`config.mk`:
```
export PLATFORM = ihp-sg13g2
export DESIGN_NAME = life_step_ctrl
export DESIGN_NICKNAME = d
export VERILOG_FILES = /design/src/rtl/life_step_ctrl_pkg.sv /design/src/rtl/life_step_ctrl_btn_debounce.sv /design/src/rtl/life_step_ctrl.sv
export SDC_FILE = /design/constraint.sdc
export NUM_CORES = 1
export LEC_CHECK = 0
export ABC_AREA = 1
export BUFFER_PORTS_ARGS = -buffer_cell sg13g2_buf_2
export CAP_MARGIN = 25
export CORE_UTILIZATION = 55
export CTS_CLUSTER_SIZE = 6
export DETAILED_ROUTE_END_ITERATION = 16
export PLACE_DENSITY = 0.83
export SLEW_MARGIN = 20
export SYNTH_ARGS = -nofsm -noshare
export SYNTH_HDL_FRONTEND = slang
export SYNTH_HIERARCHICAL = 1
export SYNTH_SLANG_ARGS = --single-unit
export TNS_END_PERCENT = 30
```
`constraint.sdc`:
```
create_clock -name clk -period 1.8 [get_ports clk]
set_input_delay 0.18 -clock clk [delete_from_list [all_inputs] [get_ports clk]]
set_output_delay 0.18 -clock clk [all_outputs]
set_load 0.1 [all_outputs]
```
`src/rtl/life_step_ctrl_pkg.sv`:
```
// Shared definitions for the life step controller: FSM encoding and parameter defaults.
package life_step_ctrl_pkg;

  typedef enum logic [1:0] {
    IDLE    = 2'd0,
    WAIT_VS = 2'd1,
    REQ     = 2'd2
  } state_t;

  localparam int DEBOUNCE_CYCLES_DEF = 250000;
  localparam int GEN_W_DEF           = 16;

endpackage

```
`src/rtl/life_step_ctrl_btn_debounce.sv`:
```
// Push-button conditioner: two-flop synchronizer, stability debounce and a one-cycle press pulse.
module btn_debounce
  import life_step_ctrl_pkg::*;
#(
  parameter int CYCLES = DEBOUNCE_CYCLES_DEF
) (
  input  logic clk,
  input  logic rst,
  input  logic i_btn,
  output logic o_press
);

  localparam int CW = (CYCLES > 1) ? $clog2(CYCLES) : 1;

  logic [1:0]    r_sync;
  logic [CW-1:0] r_cnt;
  logic          r_db;
  logic          r_press;
  logic          w_diff;
  logic          w_done;

  // r_cnt counts consecutive samples that disagree with the debounced level
  assign w_diff = r_sync[1] ^ r_db;
  assign w_done = w_diff && (r_cnt == CW'(CYCLES - 1));

  always_ff @(posedge clk or posedge rst) begin
    if (rst) begin
      r_sync  <= '0;
      r_cnt   <= '0;
      r_db    <= 1'b0;
      r_press <= 1'b0;
    end else begin
      r_sync  <= {r_sync[0], i_btn};
      r_cnt   <= (w_diff && !w_done) ? r_cnt + CW'(1) : '0;
      if (w_done) r_db <= ~r_db;
      r_press <= w_done & ~r_db;
    end
  end

  assign o_press = r_press;

endmodule

```
`src/rtl/life_step_ctrl.sv`:
```
// Generation step controller: paces life-engine requests by frame ticks (free-run) or button presses.
// Define LIFE_GEN_COUNT_EN to build the completed-generation counter; otherwise gen_count is tied to 0.
module life_step_ctrl
  import life_step_ctrl_pkg::*;
#(
  parameter int DEBOUNCE_CYCLES = DEBOUNCE_CYCLES_DEF,
  parameter int SPEED_W         = 4,
  parameter int GEN_W           = GEN_W_DEF
) (
  input  logic               clk,
  input  logic               rst,
  input  logic               run_mode,
  input  logic               step_btn,
  input  logic               vsync,
  input  logic [SPEED_W-1:0] speed,
  input  logic               step_ack,
  output logic               step_req,
  output logic               busy,
  output logic [GEN_W-1:0]   gen_count
);

  logic [1:0]         r_rm_sync;
  logic [2:0]         r_vs_sync;
  logic [SPEED_W-1:0] r_frame;
  logic               r_pend;
  logic               r_req;
  state_t             r_state;
  state_t             w_state_n;
  logic               w_run;
  logic               w_tick;
  logic               w_press;
  logic               w_expire;
  logic               w_set;
  logic               w_clr;

  btn_debounce #(.CYCLES(DEBOUNCE_CYCLES)) u_btn (
    .clk     (clk),
    .rst     (rst),
    .i_btn   (step_btn),
    .o_press (w_press)
  );

  // third vsync flop only serves the falling-edge detect
  always_ff @(posedge clk or posedge rst) begin
    if (rst) begin
      r_rm_sync <= '0;
      r_vs_sync <= '1;
    end else begin
      r_rm_sync <= {r_rm_sync[0], run_mode};
      r_vs_sync <= {r_vs_sync[1:0], vsync};
    end
  end

  assign w_run    = r_rm_sync[1];
  assign w_tick   = r_vs_sync[2] & ~r_vs_sync[1];
  assign w_expire = w_run & w_tick & (r_frame == speed);
  assign w_set    = w_expire | (~w_run & w_press);

  always_ff @(posedge clk or posedge rst) begin
    if (rst)          r_frame <= '0;
    else if (!w_run)  r_frame <= '0;
    else if (w_tick)  r_frame <= w_expire ? '0 : r_frame + SPEED_W'(1);
  end

  always_comb begin
    w_state_n = r_state;
    w_clr     = 1'b0;
    unique case (r_state)
      IDLE:    if (r_pend) w_state_n = WAIT_VS;
      WAIT_VS: if (w_tick) begin
        w_state_n = REQ;
        w_clr     = 1'b1;
      end
      REQ:     if (step_ack) w_state_n = IDLE;
      default: w_state_n = IDLE;
    endcase
  end

  // a new request source wins over the clear, so an expiry on the launching tick is kept
  always_ff @(posedge clk or posedge rst) begin
    if (rst) begin
      r_state <= IDLE;
      r_pend  <= 1'b0;
      r_req   <= 1'b0;
    end else begin
      r_state <= w_state_n;
      r_pend  <= (r_pend & ~w_clr) | w_set;
      r_req   <= (w_state_n == REQ);
    end
  end

  assign step_req = r_req;
  assign busy     = r_req;

`ifdef LIFE_GEN_COUNT_EN
  logic [GEN_W-1:0] r_gen;

  always_ff @(posedge clk or posedge rst) begin
    if (rst)                            r_gen <= '0;
    else if (r_state == REQ && step_ack) r_gen <= r_gen + GEN_W'(1);
  end

  assign gen_count = r_gen;
`else
  assign gen_count = '0;
`endif

endmodule

```
`ihp-sg13g2_excerpts/config.mk`:
```
# Some lines of ihp-sg13g2/config.mk
# A value set with ?= is a default, which the design's own settings replace.
export DONT_USE_CELLS += \
sg13g2_lgcp_1 \
sg13g2_sighold \
sg13g2_slgcp_1 \
sg13g2_dfrbp_2
export MIN_ROUTING_LAYER    ?= Metal2
export MAX_ROUTING_LAYER    ?= Metal5
```
`ihp-sg13g2_excerpts/tech.lef`:
```
# Some lines of ihp-sg13g2/lef/sg13g2_tech.lef
LAYER Metal1
  TYPE ROUTING ;
  DIRECTION HORIZONTAL ;
  PITCH 0.42 ;
  WIDTH 0.16 ;
END Metal1
LAYER Metal2
  TYPE ROUTING ;
  DIRECTION VERTICAL ;
  PITCH 0.48 ;
  WIDTH 0.20 ;
END Metal2
LAYER Metal3
  TYPE ROUTING ;
  DIRECTION HORIZONTAL ;
  PITCH 0.42 ;
  WIDTH 0.20 ;
END Metal3
LAYER Metal4
  TYPE ROUTING ;
  DIRECTION VERTICAL ;
  PITCH 0.48 ;
  WIDTH 0.20 ;
END Metal4
LAYER Metal5
  TYPE ROUTING ;
  DIRECTION HORIZONTAL ;
  PITCH 0.42 ;
  WIDTH 0.20 ;
END Metal5
# Some lines of ihp-sg13g2/lef/sg13g2_stdcell.lef
SITE CoreSite
  CLASS CORE ;
  SIZE 0.48 BY 3.78 ;
END CoreSite
```
`ihp-sg13g2_excerpts/setRC.tcl`:
```
# Some lines of ihp-sg13g2/setRC.tcl
# Resistance in kohm and capacitance in pF, per um of wire. Final timing uses extracted values instead.
set_layer_rc -layer Metal2 -resistance 2.53519E-03 -capacitance 1.69121E-04
set_layer_rc -layer Metal3 -resistance 1.54329E-03 -capacitance 1.82832E-04
set_layer_rc -layer Metal4 -resistance 6.31424E-04 -capacitance 1.66454E-04
set_layer_rc -layer Metal5 -resistance 6.84051E-04 -capacitance 8.57431E-05
set_wire_rc -signal -resistance 2.07259E-03 -capacitance 1.73072E-04
set_wire_rc -clock -resistance 2.48603E-03 -capacitance 1.44812E-04
```
`ihp-sg13g2_excerpts/cells.lib`:
```
/* Parts of the Liberty data used for synthesis and timing (excerpt, values as in the source). It
   holds, for a selection of cell families, the type with the most instances after synthesis of run
   1. It also covers part of the worst setup path after synthesis of run 1. Delay tables are given
   for some arcs of that path, cut to the rows and columns near its slews and loads. Further tables
   are examples, with their first few index points only. Other cells, attributes and tables are
   omitted. */
/* ihp-sg13g2/lib/sg13g2_stdcell_typ_1p20V_25C.lib */
library (sg13g2_stdcell_typ_1p20V_25C) {
  delay_model : table_lookup;
  capacitive_load_unit (1,pf);
  leakage_power_unit : "1pW";
  time_unit : "1ns";
  voltage_unit : "1V";
  nom_temperature : 25;
  nom_voltage : 1.2;
  operating_conditions (sg13g2_stdcell_typ_1p20V_25C) {
    process : 1;
    temperature : 25;
    voltage : 1.2;
  }
  lu_table_template (TIMING_DELAY_7x7ds1) {
    variable_1 : input_net_transition;
    variable_2 : total_output_net_capacitance;
  }
  power_lut_template (passive_POWER_7x1ds1) {
    variable_1 : input_transition_time;
  }
  cell (sg13g2_dfrbpq_1) {
    area : 48.9888;
    cell_leakage_power : 510.516;
    pin (Q) {
      direction : "output";
      function : "IQ";
      max_capacitance : 0.3;
      timing () {
        related_pin : "CLK";
        timing_sense : non_unate;
        timing_type : rising_edge;
        cell_rise (TIMING_DELAY_7x7ds1) {
          index_1 ("0.0186, 0.0966");
          index_2 ("0.001, 0.0234");
          values ( \
            "0.156312, 0.221556", \
            "0.193883, 0.259702" \
          );
        }
      }
    }
    pin (CLK) {
      direction : "input";
      capacitance : 0.00276968;
      internal_power () {
        rise_power (passive_POWER_7x1ds1) {
          index_1 ("0.0186, 0.0966, 0.174");
          values ( \
            "0.0110468, 0.0106605, 0.0106869" \
          );
        }
      }
    }
    pin (D) {
      direction : "input";
      capacitance : 0.00141962;
    }
    pin (RESET_B) {
      direction : "input";
      capacitance : 0.00508666;
    }
    ff (IQ,IQN) {
      clear : "RESET_B'";
      clocked_on : "CLK";
      next_state : "D";
    }
  }
  cell (sg13g2_inv_1) {
    area : 5.4432;
    cell_leakage_power : 63.0032;
    pin (Y) {
      direction : "output";
      function : "!(A)";
      max_capacitance : 0.3;
    }
    pin (A) {
      direction : "input";
      capacitance : 0.00286745;
    }
  }
  cell (sg13g2_nand2_2) {
    area : 10.8864;
    pin (Y) {
      direction : "output";
      function : "!(A*B)";
      max_capacitance : 0.6;
      timing () {
        related_pin : "B";
        timing_sense : negative_unate;
        timing_type : combinational;
        cell_fall (TIMING_DELAY_7x7ds1) {
          index_1 ("0.0186, 0.0966");
          index_2 ("0.001, 0.0468");
          values ( \
            "0.0335398, 0.133185", \
            "0.0573555, 0.170153" \
          );
        }
      }
    }
    pin (A) {
      direction : "input";
      capacitance : 0.00559162;
    }
    pin (B) {
      direction : "input";
      capacitance : 0.00571313;
    }
  }
  cell (sg13g2_nand2b_2) {
    area : 14.5152;
    pin (Y) {
      direction : "output";
      function : "!(!A_N*B)";
      max_capacitance : 0.6;
      timing () {
        related_pin : "B";
        timing_sense : negative_unate;
        timing_type : combinational;
        cell_rise (TIMING_DELAY_7x7ds1) {
          index_1 ("0.0186, 0.0966, 0.174");
          index_2 ("0.001, 0.0468");
          values ( \
            "0.0202435, 0.0865096", \
            "0.0386663, 0.129232", \
            "0.0476274, 0.162803" \
          );
        }
      }
    }
    pin (A_N) {
      direction : "input";
      capacitance : 0.00219968;
    }
    pin (B) {
      direction : "input";
      capacitance : 0.00561566;
    }
  }
  cell (sg13g2_nand3_1) {
    area : 9.072;
    pin (Y) {
      direction : "output";
      function : "!(A*B*C)";
      max_capacitance : 0.3;
      timing () {
        related_pin : "A";
        timing_sense : negative_unate;
        timing_type : combinational;
        cell_fall (TIMING_DELAY_7x7ds1) {
          index_1 ("0.0966, 0.174");
          index_2 ("0.001, 0.0234");
          values ( \
            "0.0694206, 0.217081", \
            "0.0856332, 0.252329" \
          );
        }
      }
    }
    pin (A) {
      direction : "input";
      capacitance : 0.00287977;
    }
    pin (B) {
      direction : "input";
      capacitance : 0.00300949;
    }
    pin (C) {
      direction : "input";
      capacitance : 0.00297917;
    }
  }
  cell (sg13g2_nor2_1) {
    area : 7.2576;
    cell_leakage_power : 82.9235;
    pin (Y) {
      direction : "output";
      function : "!(A+B)";
      max_capacitance : 0.3;
    }
    pin (A) {
      direction : "input";
      capacitance : 0.00304068;
    }
    pin (B) {
      direction : "input";
      capacitance : 0.00291906;
    }
  }
  cell (sg13g2_nor2b_2) {
    area : 12.7008;
    pin (Y) {
      direction : "output";
      function : "!(A+!B_N)";
      max_capacitance : 0.6;
      timing () {
        related_pin : "B_N";
        timing_sense : positive_unate;
        timing_type : combinational;
        cell_rise (TIMING_DELAY_7x7ds1) {
          index_1 ("0.0186, 0.0966");
          index_2 ("0.001, 0.0468");
          values ( \
            "0.0785573, 0.213982", \
            "0.116584, 0.252127" \
          );
        }
      }
    }
    pin (A) {
      direction : "input";
      capacitance : 0.00567165;
    }
    pin (B_N) {
      direction : "input";
      capacitance : 0.00268047;
    }
  }
}
```
# Yosys cells after proc, flatten, opt, wreduce, memory -nomap -nowiden
# Index checks and enable logic that the tools add are counted.
# totals
reg_bits	35
in_bits	10
out_inout_bits	18
# op_classes
add_sub_neg	2
eq_ne	6
muxes	10
n_bitwise	13
reduce_logical	4
# op_table
op	count
$add A18 B1 Y18 const B	1
$eq A18 B18 Y1 const B	1
$mux W18	1
$mux W4	3
$and A1 B1 Y1	6
$mux W2	3
$pmux W2 S3	1
$add A4 B1 Y4 const B	1
$eq A2 B2 Y1 const B	2
$eq A4 B4 Y1	1
$not A1 Y1	4
$eq A2 B1 Y1 const B	1
$logic_and A1 B1 Y1	2
$logic_not A2 Y1	1
$mux W1	2
$ne A2 B1 Y1 const B	1
$or A1 B1 Y1	2
$logic_not A1 Y1	1
$xor A1 B1 Y1	1

# Depth between registers and ports, before layout
# Gate-level depths: netlist of run 1.
# logic_depth
ltp_word	7
depth_mapped	10

# By module
# Netlist of run 1, hierarchy kept.
# modules_own_cells
module	instances	cells_per_inst	area_each_um2	seq_area_each_um2
btn_debounce	1	117	1856.1	1077.8
life_step_ctrl	1	71	1088.6	587.9

# Worst setup path after synthesis of run 1
# Ideal clock, no wire load.
# synth_path
kind	register -> register
start	register u_btn.r_cnt[0]
end	register u_btn.r_cnt[17]
setup_time_ps	120
t_arrival_ps	1271
path_slack_ps	410
stages_incl_launch_ff	10
path_cell_list	dfrbpq_1 > nand2_2 > nor3_2 > nand4_1 > nor3_2 > nand4_1 > nor3_2 > nand3_1 > nand2b_2 > nor2b_2
# synth_between
elab_chain_cells	5
# synth_lines
item	line_no	source
start: declaration	life_step_ctrl_btn_debounce.sv:16	logic [CW-1:0] r_cnt;
start signal: assignment	life_step_ctrl_btn_debounce.sv:34	r_cnt <= (w_diff && !w_done) ? r_cnt + CW'(1) : '0;
parallel branches: the longest is 4 deep, another holds $add A18 B1 Y18	n/a	
$mux W18 (*)	life_step_ctrl_btn_debounce.sv:34	
# Every way passes the cells marked *.
# A chain may end at the register's enable or synchronous reset.

# Final worst setup path of run 1
# Same ends and word-level chain as after synthesis.

# Cells and area after synthesis of run 1, for the excerpt's cell types
# synth_cells_by_type
cell	count	area_um2
dfrbpq_1	34	1665.6
inv_1	30	163.3
nor2_1	28	203.2
nand2_2	4	43.5
nand3_1	4	36.3
nor2b_2	2	25.4
nand2b_2	1	14.5
other types (17)	85	792.9
all cells	188	2944.8

# Slew, load and delay along the worst setup path after synthesis of run 1
# Ideal clock, no wire load.
# synth_path_start
kind	register -> register
launch_clk_at_ns	0.0000
# synth_arcs
cell	arc	edges	in_slew_ns	load_cap_pF	arc_delay_ns	t_out_ns
dfrbpq_1	CLK -> Q	rise -> rise	0.0000	0.0120	0.1792	0.1792
nand2_2	B -> Y	rise -> fall	0.0592	0.0111	0.0693	0.2485
nor3_2	C -> Y	fall -> rise	0.0495	0.0118	0.1050	0.3536
nand4_1	A -> Y	rise -> fall	0.1131	0.0111	0.1723	0.5259
nor3_2	C -> Y	fall -> rise	0.1647	0.0118	0.1357	0.6616
nand4_1	A -> Y	rise -> fall	0.1285	0.0111	0.1772	0.8388
nor3_2	C -> Y	fall -> rise	0.1669	0.0178	0.1663	1.0052
nand3_1	A -> Y	rise -> fall	0.1629	0.0080	0.1345	1.1397
nand2b_2	B -> Y	fall -> rise	0.1110	0.0027	0.0439	1.1836
nor2b_2	B_N -> Y	rise -> rise	0.0340	0.0014	0.0872	1.2709
# synth_path_end
t_arrival_ns	1.2709
required_time_ns	1.6805
path_slack_ns	0.4096

==> out/summary.txt, run 1 <==
hold_ws: 0.0501 ns
Reg-to-Reg End: u_btn/r_cnt[17]
Clk network pwr share: 0.228
pin count of the biggest net entering global routing: 9
Hold-fix buffers, CTS: 0
post-synthesis cell area: 0.00294 mm^2
worst hold path type: in -> reg
WL Metal3: 1.80 mm
Max Cap Viol: 0
worst clock skew: 0.00608 ns
Reg power frac: 0.663
WL final: 4.49 mm
worst reg-to-reg setup slack: 0.17 ns
Yosys reg bits: 34
share of layout cells above drive strength 1: 0.157
static leakage: 122 nW
Yosys warnings: 4
Via Count: 1183
sw frac: 0.211
routability cong.: 0.494
first-pass GRT wire length: 7.27 mm
Cell Int Power: 1.29 mW
final setup TNS: 0 ns
initial core utilization: 0.597
CTS H-Tree Depth: 3
post-synthesis sequential area ratio: 0.566
Core Rows: 18
routed length on Metal4: 92 um
Final Hold Vio Count: 0
CORE AREA: 0.00493 mm^2
pins over their fanout limit: 0
Worst EP required: 1.90 ns
I/O pins: 28
Chip Width: 108 um
worst-margin pin slew: 0.227 ns
area of the die: 0.0117 mm^2
GR Util All Layers: 0.0556
diode count: 0
GR Overflow Total: 0
post-layout util: 0.655
endpoints failing setup: 0
Die Y: 108 um
unique cell type count in the Yosys netlist: 24
startpoint types: register
Worst VDD drop: 6010 uV
reg2reg path depth: 10
PnR Total Power: 1.64 mW
Slew Viols, Final: 0
period utilization: 0.906
crit path capture type: register
Max Buffers Root-to-Sink: 2
Mapped Cells: 188
cell area after layout: 0.00323 mm^2
Synth Area per Inst: 15.7 um^2
drt pass-1 iters: 4
hold-critical path depth: 1
pwr dens: 507 mW/mm^2
Setup CP Type: reg -> reg
ANT nets after route: 0
clk root buf: buf_4
switching pwr: 0.346 mW
Fmax: 0.613 GHz
Combinational Power Share: 0.108
Reg2Reg Launch Point: u_btn/r_cnt[0]
CP arrival: 1.73 ns
Worst Setup EP: u_btn/r_cnt[17]
CTS tree: done
Slew headroom: 0.909
worst skew pair latency: 0.22 ns
initial antenna violation count: 0
Port Buffer Count: 11
Nets: 223
Setup Buffers After CTS: 0
pre-CTS WS: 0.176 ns
Syn-to-layout area delta: 9.74%
# DRC: 0
CTS buffer count: 9
Final min period: 1.63 ns
placed insts: 200
post-DP HPWL: 3.49 mm
Sink Count: 34
vias in the first global route: 1194
Non-Filler Instances: 217
Tap Count: 0
crit path launch: u_btn/r_cnt[0]
drt wl/cell: 20.7 um
clock slew at reported path FFs: 0.04 ns
Final WS setup: 0.170 ns
Vias/cell: 5.45
Gates resized, CTS repair: 0
status: completed
DRT iter0 DRCs: 65
placed cell area: 0.00305 mm^2
Most used DFF post-synth: dfrbpq_1
wl on Metal2: 2.60 mm
crit-path max FO: 6
[final cells by class]
| class | instances | area, um^2 |
|---|---|---|
| Sequential cell | 34 | 1670 |
| Clock buffer | 9 | 131 |
| Clock inverter | 6 | 32.7 |
| Inverter | 31 | 174 |
| Multi-Input combinational cell | 104 | 967 |
| Fill cell | 242 | 1700 |
| Tie cell | 16 | 116 |
| Timing Repair Buffer | 17 | 145 |
[sequential cells by signal, summed over array words and instances, names as in the netlist]
signal / count
r_rm_sync: 2
r_state: 2
u_btn/r_db: 1
r_pend: 1
u_btn/o_press: 1
u_btn/r_cnt: 18
u_btn/r_sync: 2
r_frame: 4
r_vs_sync: 3
[per-layer routing]
layer	GRT usage	share of wire	vias up
Metal5	0	0	-
Metal4	0	0.021	0
Metal3	0.0793	0.40	28
Metal2	0.153	0.58	514
Metal1	-	-	641
[worst min-delay path by stage]
stage,startpoint,to
after global placement,u_btn/r_sync[0],u_btn/r_sync[1]
after global routing,step_btn,u_btn/r_sync[0]
final,step_btn,u_btn/r_sync[0]
after CTS,step_btn,u_btn/r_sync[0]
after floorplan,r_rm_sync[0],r_rm_sync[1]
after detailed placement,u_btn/r_sync[0],u_btn/r_sync[1]
[Yosys cell counts (3+ instances only)]
cell / number / area [um^2]
inv_1: 30 / 163
nor3_2: 4 / 65.3
nor2_1: 28 / 203
nand2_2: 4 / 43.5
nor3_1: 17 / 154
nand3_1: 4 / 36.3
buf_1: 18 / 131
xor2_1: 3 / 43.5
dfrbpq_1: 34 / 1670
nor4_1: 3 / 32.7
xnor2_1: 3 / 43.5
nand4_1: 7 / 76.2
nand2_1: 17 / 123
[critical path, stage by stage (launching register included)]
cell and delay, ns:
dfrbpq_1 0.21, nand2_2 0.08, nor3_2 0.14, nand4_1 0.13
buf_2 0.11, nor3_2 0.12, nand4_1 0.20, nor3_2 0.20
nand3_1 0.17, nand2b_2 0.05, nor2b_2 0.10
[kinds of logic after synthesis]
kind of cell	synth area share
flops	0.566
buf+inv	0.104
xor+xnor	0.0296
simple gates	0.287
other cells	0.00246
compound gates	0.0123
[placed cells by master, fill, tap and decap left out, types with 3 or more instances in the layout]
cell type | Yosys | routed
nor3_2 | 4 | 4
inv_1 | 30 | 36
nand2_2 | 4 | 4
buf_4 | 0 | 9
dfrbpq_1 | 34 | 34
nand2_1 | 17 | 17
buf_2 | 0 | 12
xnor2_1 | 3 | 3
buf_1 | 18 | 5
tielo | 1 | 16
nor2_1 | 28 | 28
nand3_1 | 4 | 4
xor2_1 | 3 | 3
nor3_1 | 17 | 17
nor4_1 | 3 | 3
nand4_1 | 7 | 7
[power by group through the flow]
stage,sequential [mW],combinational (mW),clock [mW]
6_report,1.09,0.178,0.374
4_1_cts,1.09,0.176,0.382
3_3_place_gp,1.10,0.170,0
5_1_grt,1.09,0.190,0.412
2_1_floorplan,1.11,0.138,0
3_5_place_dp,1.10,0.176,0
Note: power is estimated with default switching activity, not from simulation.
==> run 2: changes to the inputs <==
- SETUP_SLACK_MARGIN: default -> 0.3
==> out/summary.txt, run 2 (synthesis gave the netlist of run 1 again) <==
status: completed
Port Buffer Count: 11 (unchanged)
ANT nets after route: 0 (unchanged)
Slew headroom: 0.909 (about the same)
top flop regs: u_btn/r_cnt x18, r_frame x4, r_vs_sync x3
CTS buffer count: 9 (unchanged)
worst hold path type: in -> reg
Worst VDD drop: 4500 uV (-25%)
# DRC: 0 (unchanged)
Worst EP required: 1.89 ns (about the same)
crit path capture type: register
Core Rows: 18 (unchanged)
Non-Filler Instances: 241 (+11%)
GR Overflow Total: 0 (unchanged)
WL final: 5.00 mm (+11%)
most frequent cells in the layout: inv_1, dfrbpq_1, nor2_1
drt wl/cell: 20.7 um (+0.28%)
Max Buffers Root-to-Sink: 2 (unchanged)
initial antenna violation count: 0 (unchanged)
period utilization: 0.845 (-0.0607)
Final Hold Vio Count: 0 (unchanged)
Slew Viols, Final: 0 (unchanged)
startpoint types: register
CTS H-Tree Depth: 3 (unchanged)
CORE AREA: 0.00493 mm^2 (unchanged)
area of the die: 0.0117 mm^2 (unchanged)
RSZ-0062 raised after global routing: true
DRT iter0 DRCs: 101 (+55%)
GR Util All Layers: 0.0602 (+0.00457)
routed length on Metal4: 216 um (+130%)
I/O pins: 28 (unchanged)
Fillers: 222 (-8.3%)
first-pass GRT wire length: 7.87 mm (+8.2%)
worst skew pair latency: 0.22 ns (about the same)
crit-path max FO: 3 (-3)
vias in the first global route: 1280 (+7.2%)
Sink Count: 34 (unchanged)
register area: 0.00167 mm^2 (+0.11%)
Die Y: 108 um (unchanged)
Largest register FFs: 18 (unchanged)
worst-margin pin slew: 0.227 ns (+0.0000143 ns)
static leakage: 111 nW (-8.8%)
Metal4 global-route usage: 0 (unchanged)
pin count of the biggest net entering global routing: 9 (unchanged)
Vias/cell: 5.55 (+1.8%)
Setup CP Type: reg -> reg
multi-input logic area: 1000 um^2 (+3.4%)
Hold-fix buffers, CTS: 0 (unchanged)
Max Cap Viol: 0 (unchanged)
Biggest register: u_btn/r_cnt
initial core utilization: 0.597 (unchanged)
endpoints failing setup: 0 (unchanged)
share of layout cells above drive strength 1: 0.212 (+0.0549)
diode count: 0 (unchanged)
Chip Width: 108 um (unchanged)
placed insts: 200 (unchanged)
routability cong.: 0.494 (unchanged)
Via Count: 1338 (+13%)
CTS tree: done
Hold Startpoint: step_btn
CP arrival: 1.61 ns (-0.12 ns)
Reg2Reg Launch Point: u_btn/r_cnt[0]
Nets: 247 (+11%)
worst clock skew: 0.00633 ns (+0.000256 ns)
Fmax: 0.658 GHz (+7.2%)
final setup TNS: 0 ns (unchanged)
clock slew at reported path FFs: 0.04 ns (about the same)
pins over their fanout limit: 0 (unchanged)
post-DP HPWL: 3.49 mm (unchanged)
drt pass-1 iters: 4 (unchanged)
Final min period: 1.52 ns (-0.109 ns)
grt peak-use layer: Metal2
Metal3 usage: 0.0829 (+0.00359)
pwr dens: 475 mW/mm^2 (-6.5%)
Syn-to-layout area delta: 17.6%
Tap Count: 0 (unchanged)
wl on Metal2: 2.89 mm (+11%)
clk root buf: buf_4
Metal2 usage: 0.169 (+0.0165)
crit path launch: u_btn/r_cnt[0]
WL Metal3: 1.89 mm (+5.1%)
-- run 2: changes by cell type in the layout (fill, tap and decap cells not counted), sizes merged --
cell,change
buf,+24
-- run 2: worst paths after layout --
kind	cells after the start	slack (ns)	to
max in group asynchronous	3	1.17	u_btn/r_cnt[4]
max	16	0.28	u_btn/r_cnt[8]
min	1	0.05	u_btn/r_sync[0]
max reg2reg	16	0.28	u_btn/r_cnt[8]
min in group asynchronous	2	0.26	r_rm_sync[1]
min reg2reg	0	0.20	u_btn/r_sync[1]
-- run 2: metal layers --
layer / share of wire / up-vias
Metal2: 0.58 / 593
Metal4: 0.043 / 0
Metal1: - / 691
Metal5: 0 / -
Metal3: 0.38 / 54
-- run 2: report_power, final --
group | internal [mW] | switching (mW)
Clock | 0.193 | 0.180
Sequential | 1.07 | 0.0196
Combinational | 0.0359 | 0.147
Total | 1.30 | 0.346
-- run 2: cell type report --
cell class | count | share of cell area
clock inverters | 6 | 0.00943
repair buffers | 41 | 0.0974
multi-input cells | 104 | 0.289
inverters | 31 | 0.0519
clock buffers | 9 | 0.0377
tie cells | 16 | 0.0335
flip-flops and latches | 34 | 0.481
-- run 2: worst max-delay path, cell delays in order, from the launching register on --
cell and delay [ns]:
dfrbpq_2 0.19, nand2_2 0.07, nor3_2 0.10, nand4_1 0.14, buf_1 0.10, buf_2 0.07, buf_2 0.07, buf_1 0.06
buf_2 0.07, buf_2 0.07, buf_1 0.07, buf_1 0.06, buf_1 0.06, buf_2 0.08, nor2_2 0.08, nor2_2 0.05
nor3_2 0.06
-- run 2: per-stage QoR --
| stage | power (mW) | setup slack [ns] | hold slack [ns] | util | area (um^2) |
|---|---|---|---|---|---|
| global placement | 1.27 | 0.286 | 0.185 | 0.619 | 3050 |
| global route | 1.70 | 0.158 | 0.0268 | 0.702 | 3460 |
| finish | 1.64 | 0.279 | 0.0515 | 0.702 | 3460 |
| floorplan | 1.25 | 0.410 | 0.184 | - | 3050 |
| CTS | 1.65 | 0.280 | 0.0406 | 0.679 | 3350 |
| detailed placement | 1.28 | 0.176 | 0.187 | 0.619 | 3050 |
-- run 2: what timing repair did --
item,in CTS,in global routing
gates resized for setup,2,15
setup buffers,17,9
endpoints found under the setup margin,3,17
pin swaps,7,9
==> run 3: changes to the inputs <==
- clock period: 1.8 -> 1.5 ns (I/O delays scaled with it)
==> out/summary.txt, run 3 (synthesis gave the netlist of run 1 again) <==
Largest register FFs: 18 (unchanged)
Non-Filler Instances: 237 (-1.7%)
reg2reg path depth: 13 (-3)
ANT nets after route: 0 (unchanged)
most frequent cells in the layout: inv_1, dfrbpq_1, nor2_1, buf_1
CP arrival: 1.57 ns (-0.04 ns)
area of the die: 0.0117 mm^2 (unchanged)
dominant cell type by count on the critical path: inv_1
Tap Count: 0 (unchanged)
clk root buf: buf_4
CTS H-Tree Depth: 3 (unchanged)
Final Hold Vio Count: 0 (unchanged)
drt pass-1 iters: 4 (unchanged)
CTS buffer count: 9 (unchanged)
worst reg-to-reg setup slack: 0.03 ns (-0.25 ns)
WL Metal3: 1.84 mm (-2.4%)
pwr dens: 582 mW/mm^2 (+23%)
placed insts: 204 (+2.0%)
Hold-fix buffers, CTS: 0 (unchanged)
worst-margin pin slew: 0.233 ns (+0.00573 ns)
share of layout cells above drive strength 1: 0.165 (-0.0471)
# DRC: 0 (unchanged)
Slew headroom: 0.907 (-0.00229)
startpoint types: register
Die Y: 108 um (unchanged)
Chip Width: 108 um (unchanged)
static leakage: 111 nW (-0.42%)
first-pass GRT wire length: 8.14 mm (+3.5%)
Final min period: 1.47 ns (-0.0513 ns)
Syn-to-layout area delta: 15.7%
Core Rows: 18 (unchanged)
worst skew pair latency: 0.22 ns (about the same)
Worst VDD drop: 6620 uV (+47%)
routed length on Metal4: 230 um (+6.5%)
initial antenna violation count: 0 (unchanged)
worst hold path type: in -> reg
Hold Startpoint: run_mode
CORE AREA: 0.00493 mm^2 (unchanged)
Slew Viols, Final: 0 (unchanged)
pin count of the biggest net entering global routing: 9 (unchanged)
Max Cap Viol: 0 (unchanged)
crit path capture type: register
slowest stage cell, crit path: dfrbpq_1
worst clock skew: 0.00571 ns (-0.000620 ns)
I/O pins: 28 (unchanged)
wl on Metal2: 2.91 mm (+0.52%)
endpoints failing setup: 0 (unchanged)
Port Buffer Count: 11 (unchanged)
Hold Path Sink: r_rm_sync[0]
post-DP HPWL: 3.59 mm (+2.8%)
vias in the first global route: 1298 (+1.4%)
Fmax: 0.680 GHz (+3.5%)
GR Util All Layers: 0.0621 (+0.00190)
RSZ-0062 raised after global routing: true
pins over their fanout limit: 0 (unchanged)
period utilization: 0.980 (+0.135)
crit-path max FO: 8 (+5)
Biggest register: u_btn/r_cnt
worst path cell trace: inv_1 > nor3_2 > buf_1 > buf_1 > buf_1 > inv_1 > nor4_1 > nand2_1 > inv_1 > nor2_1 > inv_1 > buf_8 > nor3_1
Reg-to-Reg End: u_btn/r_cnt[11]
GR Overflow Total: 0 (unchanged)
CTS tree: done
Setup CP Type: reg -> reg
Worst EP required: 1.60 ns (-0.29 ns)
final setup TNS: 0 ns (unchanged)
top flop regs: u_btn/r_cnt x18, r_frame x4, r_vs_sync x3
Fillers: 238 (+7.2%)
Sink Count: 34 (unchanged)
routability cong.: 0.495 (+0.30%)
Reg2Reg Launch Point: u_btn/r_cnt[3]
initial core utilization: 0.597 (unchanged)
status: completed
drt wl/cell: 21.0 um (+1.3%)
WL final: 4.98 mm (-0.36%)
Max stage delay on crit path: 0.20 ns (about the same)
Vias/cell: 5.58 (+0.47%)
Nets: 243 (-1.6%)
DRT iter0 DRCs: 133 (+32%)
Max Buffers Root-to-Sink: 2 (unchanged)
clock slew at reported path FFs: 0.04 ns (about the same)
hold-critical path depth: 1 (unchanged)
Via Count: 1322 (-1.2%)
diode count: 0 (unchanged)
most common cell after layout, fill and taps aside: inv_1
==> run 3: cell type report <==
type	count	area [um^2]	share of cell area
Tie cell	16	116	0.0341
Multi-Input combinational cell	104	978	0.287
Sequential cell	34	1670	0.490
Clock buffer	9	131	0.0384
Inverter	31	174	0.0511
Timing Repair Buffer	37	305	0.0895
Clock inverter	6	32.7	0.00959
==> run 3: what timing repair did <==
item,in CTS,in global routing
pin swaps,3,2
gates resized for setup,1,4
endpoints found under the hold margin,0,0
setup buffers,13,5
setup endpoints to repair,17,17
==> run 3: how the worst max path moves through the flow <==
stage | slack, ns | endpoint | startpoint
2_1_floorplan | 0.11 | u_btn/r_cnt[17] | u_btn/r_cnt[0]
3_3_place_gp | 0.14 | u_btn/r_cnt[17] | u_btn/r_cnt[0]
3_5_place_dp | 0.04 | u_btn/r_cnt[17] | u_btn/r_cnt[0]
4_1_cts | 0.12 | u_btn/r_cnt[17] | u_btn/r_cnt[1]
5_1_grt | -0.1 | u_btn/r_cnt[17] | u_btn/r_cnt[0]
6_report | 0.03 | u_btn/r_cnt[11] | u_btn/r_cnt[3]
==> run 3: power by group <==
part / switching (mW) / internal (mW)
clock: 0.225 / 0.232
sequential: 0.0232 / 1.28
combinational: 0.174 / 0.0443
total: 0.422 / 1.56
==> run 3: metrics by stage <==
step	power, mW	hold WS [ns]	setup WS (ns)	area, um^2	utilization
3_5_place_dp	1.53	0.184	0.0437	3100	0.628
4_1_cts	1.99	0.0137	0.123	3360	0.681
3_3_place_gp	1.52	0.185	0.145	3100	0.628
6_report	1.98	0.0188	0.0304	3410	0.691
5_1_grt	2.05	0.000443	-0.0954	3410	0.691
2_1_floorplan	1.50	0.182	0.110	3050	-
==> run 3: metal layers <==
metal	part of all wire	up-vias	global-route usage
Metal5	0	-	0
Metal2	0.58	585	0.181
Metal4	0.046	0	0
Metal1	-	680	-
Metal3	0.37	57	0.0811
==> run 3: critical path, delay by kind of cell, from the launching register on <==
family	cells	cell delay, ns
buf+inv	8	0.70
simple gates	5	0.47
flops	1	0.20
